### config.mk
export PLATFORM = ihp-sg13g2
export DESIGN_NAME = rcpu_io_uart
export DESIGN_NICKNAME = d
export VERILOG_FILES = /design/src/rtl/rcpu_io_uart.sv
export SDC_FILE = /design/constraint.sdc
export NUM_CORES = 1
export LEC_CHECK = 0
export ABC_AREA = 1
export BUFFER_PORTS_ARGS = -buffer_cell sg13g2_buf_2
export CAP_MARGIN = 0
export CORE_MARGIN = 20
export CORE_UTILIZATION = 45
export CTS_CLUSTER_DIAMETER = 100
export DETAILED_ROUTE_END_ITERATION = 7
export GPL_TIMING_DRIVEN = 0
export PLACE_DENSITY = 0.74
export RECOVER_POWER = 50
export SETUP_SLACK_MARGIN = 0.05
export SLEW_MARGIN = 0
export SYNTH_ARGS = -nofsm -noshare
export SYNTH_HDL_FRONTEND = slang
export SYNTH_SLANG_ARGS = --single-unit
export TNS_END_PERCENT = 30
### constraint.sdc
create_clock -name clk -period 2.6 [get_ports clk]
set_input_delay 0.39 -clock clk [delete_from_list [all_inputs] [get_ports clk]]
set_output_delay 0.39 -clock clk [all_outputs]
set_load 0.02 [all_outputs]
### src/rtl/rcpu_io_uart.sv
// UART responder on the CPU SYS I/O bus: DATA/STATUS/DIVISOR registers,
// TX FIFO feeding an 8N1 serializer and an 8N1 deserializer with a 1-byte holding register.
module rcpu_io_uart #(
    parameter logic [15:0] BASE_ADDR     = 16'h0000,
    parameter logic [15:0] DIVISOR_RESET = 16'd103,
    parameter int          TX_DEPTH      = 4
) (
    input  logic        clk,
    input  logic        resetq,
    input  logic        io_read_enable,
    input  logic        io_write_enable,
    input  logic [15:0] io_address,
    input  logic [15:0] io_write_data,
    output logic [15:0] io_read_data,
    output logic        uart_tx,
    input  logic        uart_rx
);

    typedef enum logic [1:0] {S_IDLE, S_START, S_DATA, S_STOP} uart_state_t;

    localparam int PTR_W = $clog2(TX_DEPTH);
    localparam logic [PTR_W:0] FIFO_FULL_CNT = (PTR_W + 1)'(TX_DEPTH);

    // ---------------- bus decode ----------------
    logic       hit;
    logic [1:0] sel;
    logic       rd_data, wr_data, wr_status, wr_div;
    logic       unused_addr_bits;

    assign hit       = (io_address[15:4] == BASE_ADDR[15:4]);
    assign sel       = io_address[3:2];
    assign rd_data   = io_read_enable  & hit & (sel == 2'd0);
    assign wr_data   = io_write_enable & hit & (sel == 2'd0);
    assign wr_status = io_write_enable & hit & (sel == 2'd1);
    assign wr_div    = io_write_enable & hit & (sel == 2'd2);
    assign unused_addr_bits = ^io_address[1:0];

    logic [15:0] divisor;
    logic        rx_valid, rx_overrun, rx_frame_err, tx_drop;
    logic [7:0]  rx_byte;
    logic        tx_full, tx_empty, tx_busy;
    logic [15:0] rd_mux;

    always_ff @(posedge clk or negedge resetq) begin
        if (!resetq) divisor <= DIVISOR_RESET;
        else if (wr_div) divisor <= io_write_data;
    end

    always_comb begin
        // NOTE: every combinational output gets a default first so no latch is inferred.
        rd_mux = '0;
        if (hit) begin
            case (sel)
                2'd0:    rd_mux = rx_valid ? {8'h00, rx_byte} : 16'h0000;
                2'd1:    rd_mux = {9'b0, rx_frame_err, tx_drop, tx_busy, tx_empty,
                                   tx_full, rx_overrun, rx_valid};
                2'd2:    rd_mux = divisor;
                default: rd_mux = '0;
            endcase
        end
    end

    // Read data reflects register state before this cycle's updates.
    always_ff @(posedge clk or negedge resetq) begin
        if (!resetq) io_read_data <= '0;
        else if (io_read_enable) io_read_data <= rd_mux;
    end

    // ---------------- TX FIFO ----------------
    logic [7:0]       fifo_mem [TX_DEPTH];
    logic [PTR_W-1:0] wr_ptr, rd_ptr;
    logic [PTR_W:0]   fifo_count;
    logic             push, pop;
    uart_state_t      tx_state, tx_state_next;

    assign tx_full  = (fifo_count == FIFO_FULL_CNT);
    assign tx_empty = (fifo_count == '0);
    assign tx_busy  = (tx_state != S_IDLE);
    assign push     = wr_data & ~tx_full;
    assign pop      = (tx_state == S_IDLE) & ~tx_empty;

    // NOTE: FIFO storage has no reset; the pointers and count alone define what is valid.
    always_ff @(posedge clk) begin
        if (push) fifo_mem[wr_ptr] <= io_write_data[7:0];
    end

    always_ff @(posedge clk or negedge resetq) begin
        if (!resetq) begin
            wr_ptr     <= '0;
            rd_ptr     <= '0;
            fifo_count <= '0;
        end else begin
            if (push) wr_ptr <= wr_ptr + 1'b1;
            if (pop)  rd_ptr <= rd_ptr + 1'b1;
            case ({push, pop})
                2'b10:   fifo_count <= fifo_count + 1'b1;
                2'b01:   fifo_count <= fifo_count - 1'b1;
                default: fifo_count <= fifo_count;
            endcase
        end
    end

    always_ff @(posedge clk or negedge resetq) begin
        if (!resetq) tx_drop <= 1'b0;
        else if (wr_data && tx_full) tx_drop <= 1'b1;
        else if (wr_status && io_write_data[5]) tx_drop <= 1'b0;
    end

    // ---------------- TX serializer ----------------
    logic [15:0] tx_cnt, tx_cnt_next;
    logic [7:0]  tx_shift, tx_shift_next;
    logic [2:0]  tx_bit, tx_bit_next;
    logic        tx_line_next;

    always_comb begin
        tx_state_next = tx_state;
        tx_cnt_next   = tx_cnt;
        tx_shift_next = tx_shift;
        tx_bit_next   = tx_bit;
        case (tx_state)
            S_IDLE: if (!tx_empty) begin
                tx_state_next = S_START;
                tx_cnt_next   = divisor;
                tx_shift_next = fifo_mem[rd_ptr];
                tx_bit_next   = 3'd0;
            end
            S_START: if (tx_cnt == 16'd0) begin
                tx_state_next = S_DATA;
                tx_cnt_next   = divisor;
            end else tx_cnt_next = tx_cnt - 16'd1;
            S_DATA: if (tx_cnt == 16'd0) begin
                tx_cnt_next = divisor;
                if (tx_bit == 3'd7) tx_state_next = S_STOP;
                else begin
                    tx_bit_next   = tx_bit + 3'd1;
                    tx_shift_next = {1'b0, tx_shift[7:1]};
                end
            end else tx_cnt_next = tx_cnt - 16'd1;
            S_STOP: if (tx_cnt == 16'd0) tx_state_next = S_IDLE;
                    else tx_cnt_next = tx_cnt - 16'd1;
            default: tx_state_next = S_IDLE;
        endcase
        // Line level is registered alongside the state so the pin never glitches.
        case (tx_state_next)
            S_START: tx_line_next = 1'b0;
            S_DATA:  tx_line_next = tx_shift_next[0];
            default: tx_line_next = 1'b1;
        endcase
    end

    always_ff @(posedge clk or negedge resetq) begin
        if (!resetq) begin
            tx_state <= S_IDLE;
            tx_cnt   <= '0;
            tx_shift <= '0;
            tx_bit   <= '0;
            uart_tx  <= 1'b1;
        end else begin
            tx_state <= tx_state_next;
            tx_cnt   <= tx_cnt_next;
            tx_shift <= tx_shift_next;
            tx_bit   <= tx_bit_next;
            uart_tx  <= tx_line_next;
        end
    end

    // ---------------- RX deserializer ----------------
    logic        rx_meta, rx_sync, rx_prev;
    uart_state_t rx_state, rx_state_next;
    logic [15:0] rx_cnt, rx_cnt_next, rx_half, rx_first;
    logic [16:0] rx_div_inc;
    logic [7:0]  rx_shift, rx_shift_next;
    logic [2:0]  rx_bit, rx_bit_next;
    logic        rx_load, rx_ferr_evt;

    assign rx_div_inc = {1'b0, divisor} + 17'd1;
    assign rx_half    = rx_div_inc[16:1];
    // The detect cycle itself counts towards the half-bit wait.
    assign rx_first   = (rx_half == 16'd0) ? 16'd0 : rx_half - 16'd1;

    always_ff @(posedge clk or negedge resetq) begin
        if (!resetq) begin
            rx_meta <= 1'b1;
            rx_sync <= 1'b1;
            rx_prev <= 1'b1;
        end else begin
            rx_meta <= uart_rx;
            rx_sync <= rx_meta;
            rx_prev <= rx_sync;
        end
    end

    always_comb begin
        rx_state_next = rx_state;
        rx_cnt_next   = rx_cnt;
        rx_shift_next = rx_shift;
        rx_bit_next   = rx_bit;
        rx_load       = 1'b0;
        rx_ferr_evt   = 1'b0;
        case (rx_state)
            S_IDLE: if (rx_prev && !rx_sync) begin
                rx_state_next = S_START;
                rx_cnt_next   = rx_first;
                rx_bit_next   = 3'd0;
            end
            S_START: if (rx_cnt == 16'd0) begin
                rx_state_next = rx_sync ? S_IDLE : S_DATA;
                rx_cnt_next   = divisor;
            end else rx_cnt_next = rx_cnt - 16'd1;
            S_DATA: if (rx_cnt == 16'd0) begin
                rx_shift_next = {rx_sync, rx_shift[7:1]};
                rx_cnt_next   = divisor;
                if (rx_bit == 3'd7) rx_state_next = S_STOP;
                else rx_bit_next = rx_bit + 3'd1;
            end else rx_cnt_next = rx_cnt - 16'd1;
            S_STOP: if (rx_cnt == 16'd0) begin
                rx_state_next = S_IDLE;
                rx_load       = rx_sync;
                rx_ferr_evt   = ~rx_sync;
            end else rx_cnt_next = rx_cnt - 16'd1;
            default: rx_state_next = S_IDLE;
        endcase
    end

    always_ff @(posedge clk or negedge resetq) begin
        if (!resetq) begin
            rx_state <= S_IDLE;
            rx_cnt   <= '0;
            rx_shift <= '0;
            rx_bit   <= '0;
        end else begin
            rx_state <= rx_state_next;
            rx_cnt   <= rx_cnt_next;
            rx_shift <= rx_shift_next;
            rx_bit   <= rx_bit_next;
        end
    end

    // A DATA read empties the holding register, so a same-cycle load is accepted.
    always_ff @(posedge clk or negedge resetq) begin
        if (!resetq) begin
            rx_valid     <= 1'b0;
            rx_overrun   <= 1'b0;
            rx_frame_err <= 1'b0;
            rx_byte      <= '0;
        end else begin
            if (rd_data) begin
                rx_valid     <= 1'b0;
                rx_overrun   <= 1'b0;
                rx_frame_err <= 1'b0;
            end
            if (rx_ferr_evt) rx_frame_err <= 1'b1;
            if (rx_load) begin
                if (!rx_valid || rd_data) begin
                    rx_byte  <= rx_shift_next;
                    rx_valid <= 1'b1;
                end else rx_overrun <= 1'b1;
            end
        end
    end

endmodule

==> results of run 1 <==
final timing paths:
kind / to / cells after the start / slack (ps)
worst max-delay path: rx_cnt[7] / 19 / 160
worst min-delay path: rx_meta / 2 / 130
worst max register to register: rx_cnt[7] / 19 / 160
worst min register to register: rx_sync / 0 / 190
max in group asynchronous: io_read_data[10] / 5 / 1460
min in group asynchronous: wr_ptr[0] / 3 / 580
sequential cells by signal (all words and copies together) (netlist names), 2 cells and up:
register,cells
rx_state,2
wr_ptr,2
tx_shift,8
divisor,16
rd_ptr,2
tx_cnt,16
rx_cnt,16
tx_state,2
rx_bit,3
tx_bit,3
rx_byte,8
fifo_mem,32
io_read_data,16
fifo_count,3
rx_shift,8
report_power, final:
part	switching (mW)	internal [mW]	total, mW
logic	0.363	0.262	0.625
clock network	0.818	1.84	2.66
registers	0.0739	3.16	3.24
total	1.25	5.27	6.52
cells by family (layout without fill, tap and decap cells):
| group | Yosys count | count (layout) |
|---|---|---|
| AOI/OAI and AO/OA | 189 | 189 |
| muxes | 9 | 9 |
| DFF | 145 | 145 |
| other | 1 | 32 |
| and+or+nand+nor | 418 | 418 |
| xor gates and xnor gates | 38 | 38 |
| buffers and inverters | 156 | 328 |
area by class of cell:
type | instances | area share, %
sequential | 145 | 41.8
multi-input combinational | 654 | 35.6
clock buffer | 49 | 8.84
timing repair buffer | 108 | 5.07
inverter | 109 | 3.65
buffer | 47 | 3.26
tie | 32 | 1.37
clock inverter | 15 | 0.480
layout by cell type (no fill, tap or decap), types with 32 or more instances in the layout:
cell      synthesis  final
buf_1            32    100
tiehi             1     32
a21oi_1          57     57
nand2_1         168    167
nand3_1          50     50
inv_1           104    119
nor2_1           88     86
dfrbpq_1        145    145
buf_2             2     41
buf_8             6     39
o21ai_1         104    104
per-layer routing:
| layer | vias up | track usage, % | routed length [um] | share of wire, % |
|---|---|---|---|---|
| Metal1 | 3581 | - | - | - |
| Metal2 | 3100 | 19.9 | 15200 | 54 |
| Metal3 | 141 | 12.6 | 12300 | 43 |
| Metal4 | 2 | 0.221 | 811 | 2.9 |
| Metal5 | - | 0 | 4 | 0.014 |
timing repair:
action,CTS,global route
endpoints found under the setup margin,14,35
pin swaps,1,7
resized for setup,3,11
setup buffers,0,9
metrics by stage:
stage          setup WS (ps)  cell area [um2]  TNS (ps)  util (%)  hold slack [ps]
2_1_floorplan            707            14500         0         -              184
5_1_grt                 32.5            17000         0      54.9              105
3_5_place_dp            -152            15300     -1650      49.6              186
6_report                 157            17000         0      54.9              131
3_3_place_gp             243            15000         0      48.4              185
4_1_cts                 53.6            16900         0      54.7              117
==> results by group, run 1 <==
Run status
  • Status: complete, but fails checks
  • Failing checks: max-fanout violations

Synth
  • Synth cell types: 35
  • Register area share after synthesis: approximately half
  • Syn avg cell area: between 10 and 15 um2
  • Post-Syn Instances: 956
  • Post-synthesis xor/xnor area fraction: under 10%
  • Mux cell area share after synthesis: ~1.1%
  • Synthesized flop and latch total: 145
  • Yosys warnings: 1
  • Compound-Gate Fraction of Synth Area: between 10% and 20%
  • Prevailing post-synth register cell: dfrbpq_1
  • Synth area leaders: dfrbpq_1, nand2_1, o21ai_1
  • Simple-Gate Fraction of Synth Area: between 20% and 30%
  • Post-synth top cells: nand2_1, dfrbpq_1, inv_1, o21ai_1, nor2_1
  • Largest family of logic cells by synthesized area: simple AND/OR/NAND/NOR gates
  • Most area-hungry cell type in the Yosys netlist: dfrbpq_1
  • Yosys top cell area share: a little under 50%
  • Count leader, synth: nand2_1
  • Cell Area, Synth: between 10000 and 15000 um2

Power and ir drop
  • Worst vdd rail ir drop: around 5.9 mV
  • Total power divided by cell area: 383 nW/um2
  • Power Total: roughly 6.5 mW
  • Leak: roughly 1000 nW

Worst hold path
  • Hold Startpoint: uart_rx
  • Type of the worst min-delay path: in -> reg

Clock network
  • Clock Pin Slew Worst Setup and Hold Paths: 20 ps
  • H-tree levels: 5
  • TritonCTS clock tree: built
  • Hold Buf Count CTS: 0
  • Clock buffer depth: 3
  • Worst-Skew Late Latency: 370 ps
  • CTS buffer count: 49
  • Root Driver: buf_8
  • Clk sinks: 145

Place
  • Placer Congestion: roughly 0.5
  • PortBufs: 51
  • DP HPWL: approximately 21000 um
  • Cells after DPL: between 1000 and 1500

STA
  • Final Max Tran Viols: 0
  • RSZ-0062 raised after global routing: yes
  • Endpoints failing hold: 0
  • Max_slew headroom: 84.4%
  • Achievable Freq: just over 0.4 GHz
  • Pins over their fanout limit: 1
  • Endpoints failing setup: 0
  • Final Critical Period: roughly 2400 ps
  • Skew final: about 6 ps
  • Slew @ Worst Pin: 392 ps
  • Period utilisation layout: 94.0%

Critical path
  • Worst path bufs/invs: 6
  • Worst Path Max Fanout: 8
  • Element type at the critical path end: flip-flop
  • Worst path slowest cell: nand4_1
  • Worst Path Arrival: about 2700 ps
  • Worst Setup Start Kind: flip-flop
  • Most frequent CP cell: nor2_2
  • WS Path Type: reg -> reg
  • Crit-path max cell delay: 240 ps
  • Worst path required time: between 2000 and 3000 ps
  • Crit Reg-Reg Startpoint: rx_cnt[0]
  • CP Launch Point: rx_cnt[0]
  • Critical-path cell list: buf_8, nor2_2, nand2_2, nor2_2, nand2_2, nor3_2, nand4_1, buf_4, nor3_2, nand4_1, nor2_2, nand2_1, nand2_1, buf_8, buf_2, buf_2, buf_1, a21oi_1, a22oi_1
  • Crit-path leading delay family: simple AND/OR/NAND/NOR gates

Finish
  • Post-route insts no fill: ~1200
  • Share of cells above drive strength 1: roughly 15%
  • Area delta synth->final: 18.9%
  • Multi-input logic area: between 6000 and 7000 um2
  • Nets: 1183
  • Fill count: approximately 1700
  • N_diodes: 0
  • Storage cell area: 7100 um2

Die
  • Die H: 218 um
  • Tap cell count: 0
  • Die width: between 200 and 250 um
  • IO Count: 54
  • Initial core utilization: between 40% and 50%
  • Total die area: around 48000 um2
  • Core Rows: 46
  • Core ar.: ~31000 um2

Global routing
  • Gr usage total: slightly below 8%
  • Total gr overflow: 0
  • First-pass GRT wire length: ~44000 um
  • Largest net degree at the start of global routing: 17
  • Number of global-route vias before repair: ~6900
  • Antenna violations before repair: 0

Detailed routing
  • Pre-Repair DR Iteration Count: 5
  • Post-route ant nets: 0
  • WL per Instance: about 24 um
  • Total wire length: approximately 28000 um
  • DRC: 0
  • DRT iter0 DRCs: 354
  • Vias: a little under 7000
  • DR vias/cell: between 5 and 6

Job
  • Max_cap viols: 0
Power figures use the tool's default switching activity.
==> run 2: changes to the inputs <==
- PLACE_DENSITY: 0.74 -> unset
- PLACE_DENSITY_LB_ADDON: unset -> 0.15
==> results by group, run 2 (same netlist as run 1, synthesis figures left out) <==
Run status
  • Status: complete, but fails checks
  • Failing checks: max-fanout violations

Power and ir drop
  • Sw Share: between 10% and 20%
  • Leak: ~970 nW
  • Combinational Power Share: about a tenth
  • Worst vdd rail ir drop: between 5 and 6 mV
  • Internal power: roughly 5.3 mW
  • Sequential share of power: between 40% and 50%
  • Total power divided by cell area: roughly 380 nW/um2
  • Net switching power: ~1.2 mW
  • Clock share of power: about two fifths

Critical path
  • Cells on worst reg2reg path: 21
  • Reg-to-reg setup timing slack: between 200 and 250 ps
  • Worst Path Max Fanout: 8
  • Worst path required time: between 2000 and 3000 ps
  • Crit Reg-Reg Startpoint: rx_cnt[0]
  • Element type at the critical path end: flip-flop
  • WS Path Type: reg -> reg
  • Worst Setup Start Kind: flip-flop
  • Reg2reg end: rx_cnt[0]
  • Worst Path Arrival: ~2600 ps

STA
  • Final Critical Period: 2360 ps
  • RSZ-0062 raised after global routing: yes
  • Max_slew headroom: 84.2%
  • Slew @ Worst Pin: 396 ps
  • Endpoints failing hold: 0
  • Period utilisation layout: 90.7%
  • Pins over their fanout limit: 1
  • Final Max Tran Viols: 0
  • Achievable Freq: between 0.4 and 0.5 GHz
  • Endpoints failing setup: 0
  • Skew final: around 6.2 ps

Die
  • Die width: 218 um
  • IO Count: 54
  • Core ar.: 31000 um2
  • Tap cell count: 0
  • Total die area: 47700 um2
  • Die H: approximately 220 um
  • Initial core utilization: between 40 and 50%
  • Core Rows: between 40 and 50

Clock network
  • Clock Pin Slew Worst Setup and Hold Paths: 30 ps
  • TritonCTS clock tree: built
  • Worst-Skew Late Latency: between 300 and 400 ps
  • Clock buffer depth: 3
  • H-tree levels: 5
  • Root Driver: buf_8
  • CTS buffer count: 49
  • Clk sinks: roughly 150
  • Hold Buf Count CTS: 0

Finish
  • Commonest cells after routing, fill and taps aside: nand2_1, dfrbpq_1, inv_1, o21ai_1, buf_1
  • Final core utilization: a little over half
  • Share of cells above drive strength 1: around 15%
  • Area delta synth->final: 19.0%
  • N_diodes: 0
  • Max reg flops: 32
  • Post-route insts no fill: around 1200
  • Largest register by flop count: fifo_mem
  • Most common cell after layout, fill and taps aside: nand2_1
  • Nets: between 1000 and 1500

Detailed routing
  • DRT iter0 DRCs: ~260
  • Vias: 6610
  • Metal2 wire length: ~14000 um
  • Metal4 Wirelength: a little under 500 um
  • DR vias/cell: about 5.7
  • Metal3 WL: between 10000 and 15000 um
  • WL per Instance: roughly 24 um
  • DRC: 0
  • Total wire length: around 28000 um
  • Post-route ant nets: 0
  • Pre-Repair DR Iteration Count: 4
  • Highest metal layer with signal wires: Metal4

Worst hold path
  • Type of the worst min-delay path: in -> reg
  • Worst Hold Endpoint: rx_meta
  • Hold Crit Depth: 2
  • Hold Startpoint: uart_rx

Place
  • Cells after DPL: 1086
  • DP HPWL: ~22000 um
  • PortBufs: 51
  • Placer Congestion: 0.521

Global routing
  • Total gr overflow: 0
  • First-pass GRT wire length: roughly 45000 um
  • Antenna violations before repair: 0
  • Gr usage total: ~8%
  • Number of global-route vias before repair: between 6000 and 7000
  • Largest net degree at the start of global routing: 17

Job
  • Max_cap viols: 0
[run 2: cell types whose count changed in the layout (fill, tap and decap cells not counted), sizes merged]
cell / delta
buf: +4
[run 2: critical path, stage by stage, from the launching register on]
cell and delay (ps):
dfrbpq_1 180, buf_8 80, nor2_2 60, nand2_2 70
nor2_2 70, nand2_2 100, nor3_2 120, nand4_1 120
buf_4 120, nor3_2 110, nand4_1 120, buf_2 120
nor2_2 130, nand2_1 110, nand2_1 70, buf_8 80
buf_2 120, inv_2 80, buf_4 90, buf_2 120
nor2_1 90, a21oi_1 50
[run 2: area by class of cell]
class,count,area [um2]
Clock inverter,15,81.6
Clock buffer,49,1500
Multi-Input combinational cell,654,6030
Inverter,109,621
Fill cell,1772,13900
Tie cell,32,232
Timing Repair Buffer,112,896
Buffer,47,555
Sequential cell,145,7100
[run 2: how the worst max path moves through the flow]
| stage | endpoint | startpoint | depth (start not counted) | slack [ps] |
|---|---|---|---|---|
| final | rx_cnt[0] | rx_cnt[0] | 21 | 240 |
| after detailed placement | tx_cnt[14] | tx_cnt[0] | 20 | -110 |
| after global routing | rx_cnt[0] | rx_cnt[0] | 21 | 4 |
| after floorplan | rx_byte[2] | rx_cnt[0] | 15 | 710 |
| after global placement | fifo_mem[1][1] | io_address[14] | 10 | 270 |
| after CTS | rx_cnt[0] | rx_cnt[0] | 20 | 20 |
[run 2: power by group through the flow]
| stage | clock (mW) | sequential [mW] | combinational [mW] |
|---|---|---|---|
| after global placement | 0 | 3.26 | 0.580 |
| after global routing | 2.78 | 3.25 | 0.707 |
| final | 2.65 | 3.24 | 0.625 |
| after CTS | 2.67 | 3.23 | 0.619 |
| after floorplan | 0 | 3.24 | 0.453 |
| after detailed placement | 0 | 3.26 | 0.615 |
[run 2: per-stage QoR]
step                TNS [ps]  instance area, um2  setup WS, ps  power [mW]  hold WS (ps)
detailed placement     -1320               15300          -109        3.87           185
global route               0               17000          4.07        6.73          85.4
finish                     0               17000           242        6.51           125
global placement           0               15000           270        3.84           184
CTS                        0               16900          20.9        6.53          94.9
floorplan                  0               14500           707        3.70           184
[run 2: metal layers]
metal,GRT usage (%),up-vias
Metal3,14.2,69
Metal1,-,3574
Metal2,18.3,2967
Metal5,0,-
Metal4,0.0185,0
[run 2: what timing repair did]
action                                  CTS  global route
pin swaps                                 0             8
resized for setup                         3             6
endpoints found under the setup margin   20            37
cloned                                    0             0
setup buffers                             0            13
==> run 3: changes to the inputs <==
==> constraint.sdc (replaced) <==
create_clock -name clk -period 1.95 [get_ports clk]
set_input_delay 0.2925 -clock clk [delete_from_list [all_inputs] [get_ports clk]]
set_output_delay 0.2925 -clock clk [all_outputs]
set_load 0.01 [all_outputs]
==> results by group, run 3 (same netlist as run 1, synthesis figures left out) <==
Run status
  • Status: complete, but fails checks
  • Failing checks: max-fanout violations, negative setup slack

Power and ir drop
  • Total power divided by cell area: between 400 and 500 nW/um2
  • Leak: 882 nW
  • Power Total: 9.07 mW
  • Worst vdd rail ir drop: approximately 10 mV

STA
  • Setup tns final: -1100 ps
  • Period utilisation layout: 105%
  • Pins over their fanout limit: 1
  • Achievable Freq: ~0.5 GHz
  • Slew @ Worst Pin: between 300 and 400 ps
  • Max_slew headroom: about 87%
  • Skew final: 16.7 ps
  • Hold WS: 70.9 ps
  • Final Critical Period: 2050 ps
  • Endpoints failing setup: 24
  • Final worst slack: -101 ps
  • Final Max Tran Viols: 0
  • RSZ-0062 raised after global routing: yes
  • Endpoints failing hold: 0

Worst hold path
  • Type of the worst min-delay path: in -> reg

Die
  • IO Count: 54
  • Core Rows: 46
  • Total die area: around 48000 um2
  • Initial core utilization: 46.2%
  • Core ar.: between 30000 and 40000 um2
  • Die H: 218 um
  • Die width: between 200 and 250 um
  • Tap cell count: 0

Clock network
  • Clock buffer depth: 3
  • H-tree levels: 5
  • Worst-Skew Late Latency: between 300 and 400 ps
  • Clock Pin Slew Worst Setup and Hold Paths: 30 ps
  • Root Driver: buf_8
  • TritonCTS clock tree: built
  • Clk sinks: around 150
  • CTS buffer count: 49

Critical path
  • Worst Setup Start Kind: flip-flop
  • WS Path Type: reg -> reg
  • Element type at the critical path end: flip-flop
  • Worst Path Max Fanout: 3
  • Worst path required time: between 2000 and 2500 ps
  • Worst Path Arrival: around 2300 ps

Finish
  • Multi-input logic area: between 6000 and 7000 um2
  • Max reg flops: 32
  • Storage cell area: between 7000 and 8000 um2
  • Nets: between 1000 and 1500
  • Fill count: approximately 1600
  • Share of cells above drive strength 1: 20.4%
  • Most common cell after layout, fill and taps aside: buf_1
  • N_diodes: 0
  • Largest register by flop count: fifo_mem
  • Post-route insts no fill: 1296
  • Area delta synth->final: 32.9%
  • Commonest cells after routing, fill and taps aside: buf_1, nand2_1, dfrbpq_1, inv_1, o21ai_1

Place
  • DP HPWL: around 22000 um
  • Placer Congestion: 0.521
  • DP Worst Slack: -759 ps
  • PortBufs: 51
  • Cells after DPL: roughly 1100

Job
  • Max_cap viols: 0

Detailed routing
  • WL per Instance: 24.7 um
  • Metal2 wire length: 16300 um
  • Vias: 7377
  • Pre-Repair DR Iteration Count: 4
  • Metal3 WL: about 14000 um
  • Post-route ant nets: 0
  • DRC: 0
  • DR vias/cell: between 5 and 6
  • DRT iter0 DRCs: 425
  • Metal4 Wirelength: 1240 um
  • Total wire length: 32000 um

Global routing
  • Antenna violations before repair: 0
  • Gr usage total: under 10%
  • First-pass GRT wire length: about 50000 um
  • Number of global-route vias before repair: 7416
  • Total gr overflow: 0
  • Largest net degree at the start of global routing: 17
[run 3: final cells by class]
type / instances / share of cell area [%]
flip-flops and latches: 145 / 37.4
multi-input cells: 654 / 33.0
repair buffers: 247 / 13.4
clock buffers: 49 / 7.91
inverters: 109 / 3.48
plain buffers: 45 / 3.21
tie cells: 32 / 1.22
clock inverters: 15 / 0.429
[run 3: worst paths after layout]
check | start | endpoint | slack (ps) | cells after the start
max | rx_cnt[0] | rx_cnt[5] | -100 | 24
min | io_read_enable | io_read_data[6] | 70 | 2
max reg2reg | rx_cnt[0] | rx_cnt[5] | -100 | 24
min reg2reg | rx_meta | rx_sync | 200 | 0
max in group asynchronous | resetq | divisor[13] | 910 | 5
min in group asynchronous | resetq | io_read_data[14] | 440 | 3
[run 3: repair_timing]
action	in CTS	in global routing
pin swaps	46	69
gates resized for setup	85	65
setup endpoints to repair	77	97
endpoints found under the hold margin	1	0
hold buffers	1	0
cloned	0	0
setup buffers	173	44
[run 3: report_power, final]
part / internal [mW] / switching (mW) / total [mW]
Sequential: 4.22 / 0.101 / 4.33
Combinational: 0.559 / 0.643 / 1.20
Clock: 2.45 / 1.09 / 3.54
Total: 7.24 / 1.83 / 9.07
[run 3: critical path, cell delays in order, from the launching register on]
cell and delay [ps]:
dfrbpq_2 190, nor2_2 50, nand2_2 60, nor2_2 90, nand2_2 90, buf_1 80
buf_1 70, buf_1 70, buf_1 60, buf_1 70, buf_1 70, buf_1 70
buf_1 80, buf_1 70, buf_1 60, buf_1 60, buf_1 60, buf_1 60
buf_1 60, buf_1 60, buf_2 80, xnor2_1 100, nor2_1 90, a21oi_2 70
a22oi_1 80
[run 3: layer usage]
layer	global-route usage (%)	vias to the layer above	share of wire [%]
Metal3	14.7	184	45
Metal1	-	3844	-
Metal2	21.1	3341	51
Metal5	0	-	0.097
Metal4	0.148	8	3.9
[run 3: through the flow]
| stage | utilization, % | area, um2 |
|---|---|---|
| after global placement | 48.4 | 15000 |
| after floorplan | - | 14500 |
| after CTS | 59.6 | 18500 |
| after detailed placement | 49.6 | 15300 |
| after global routing | 61.4 | 19000 |
| final | 61.4 | 19000 |
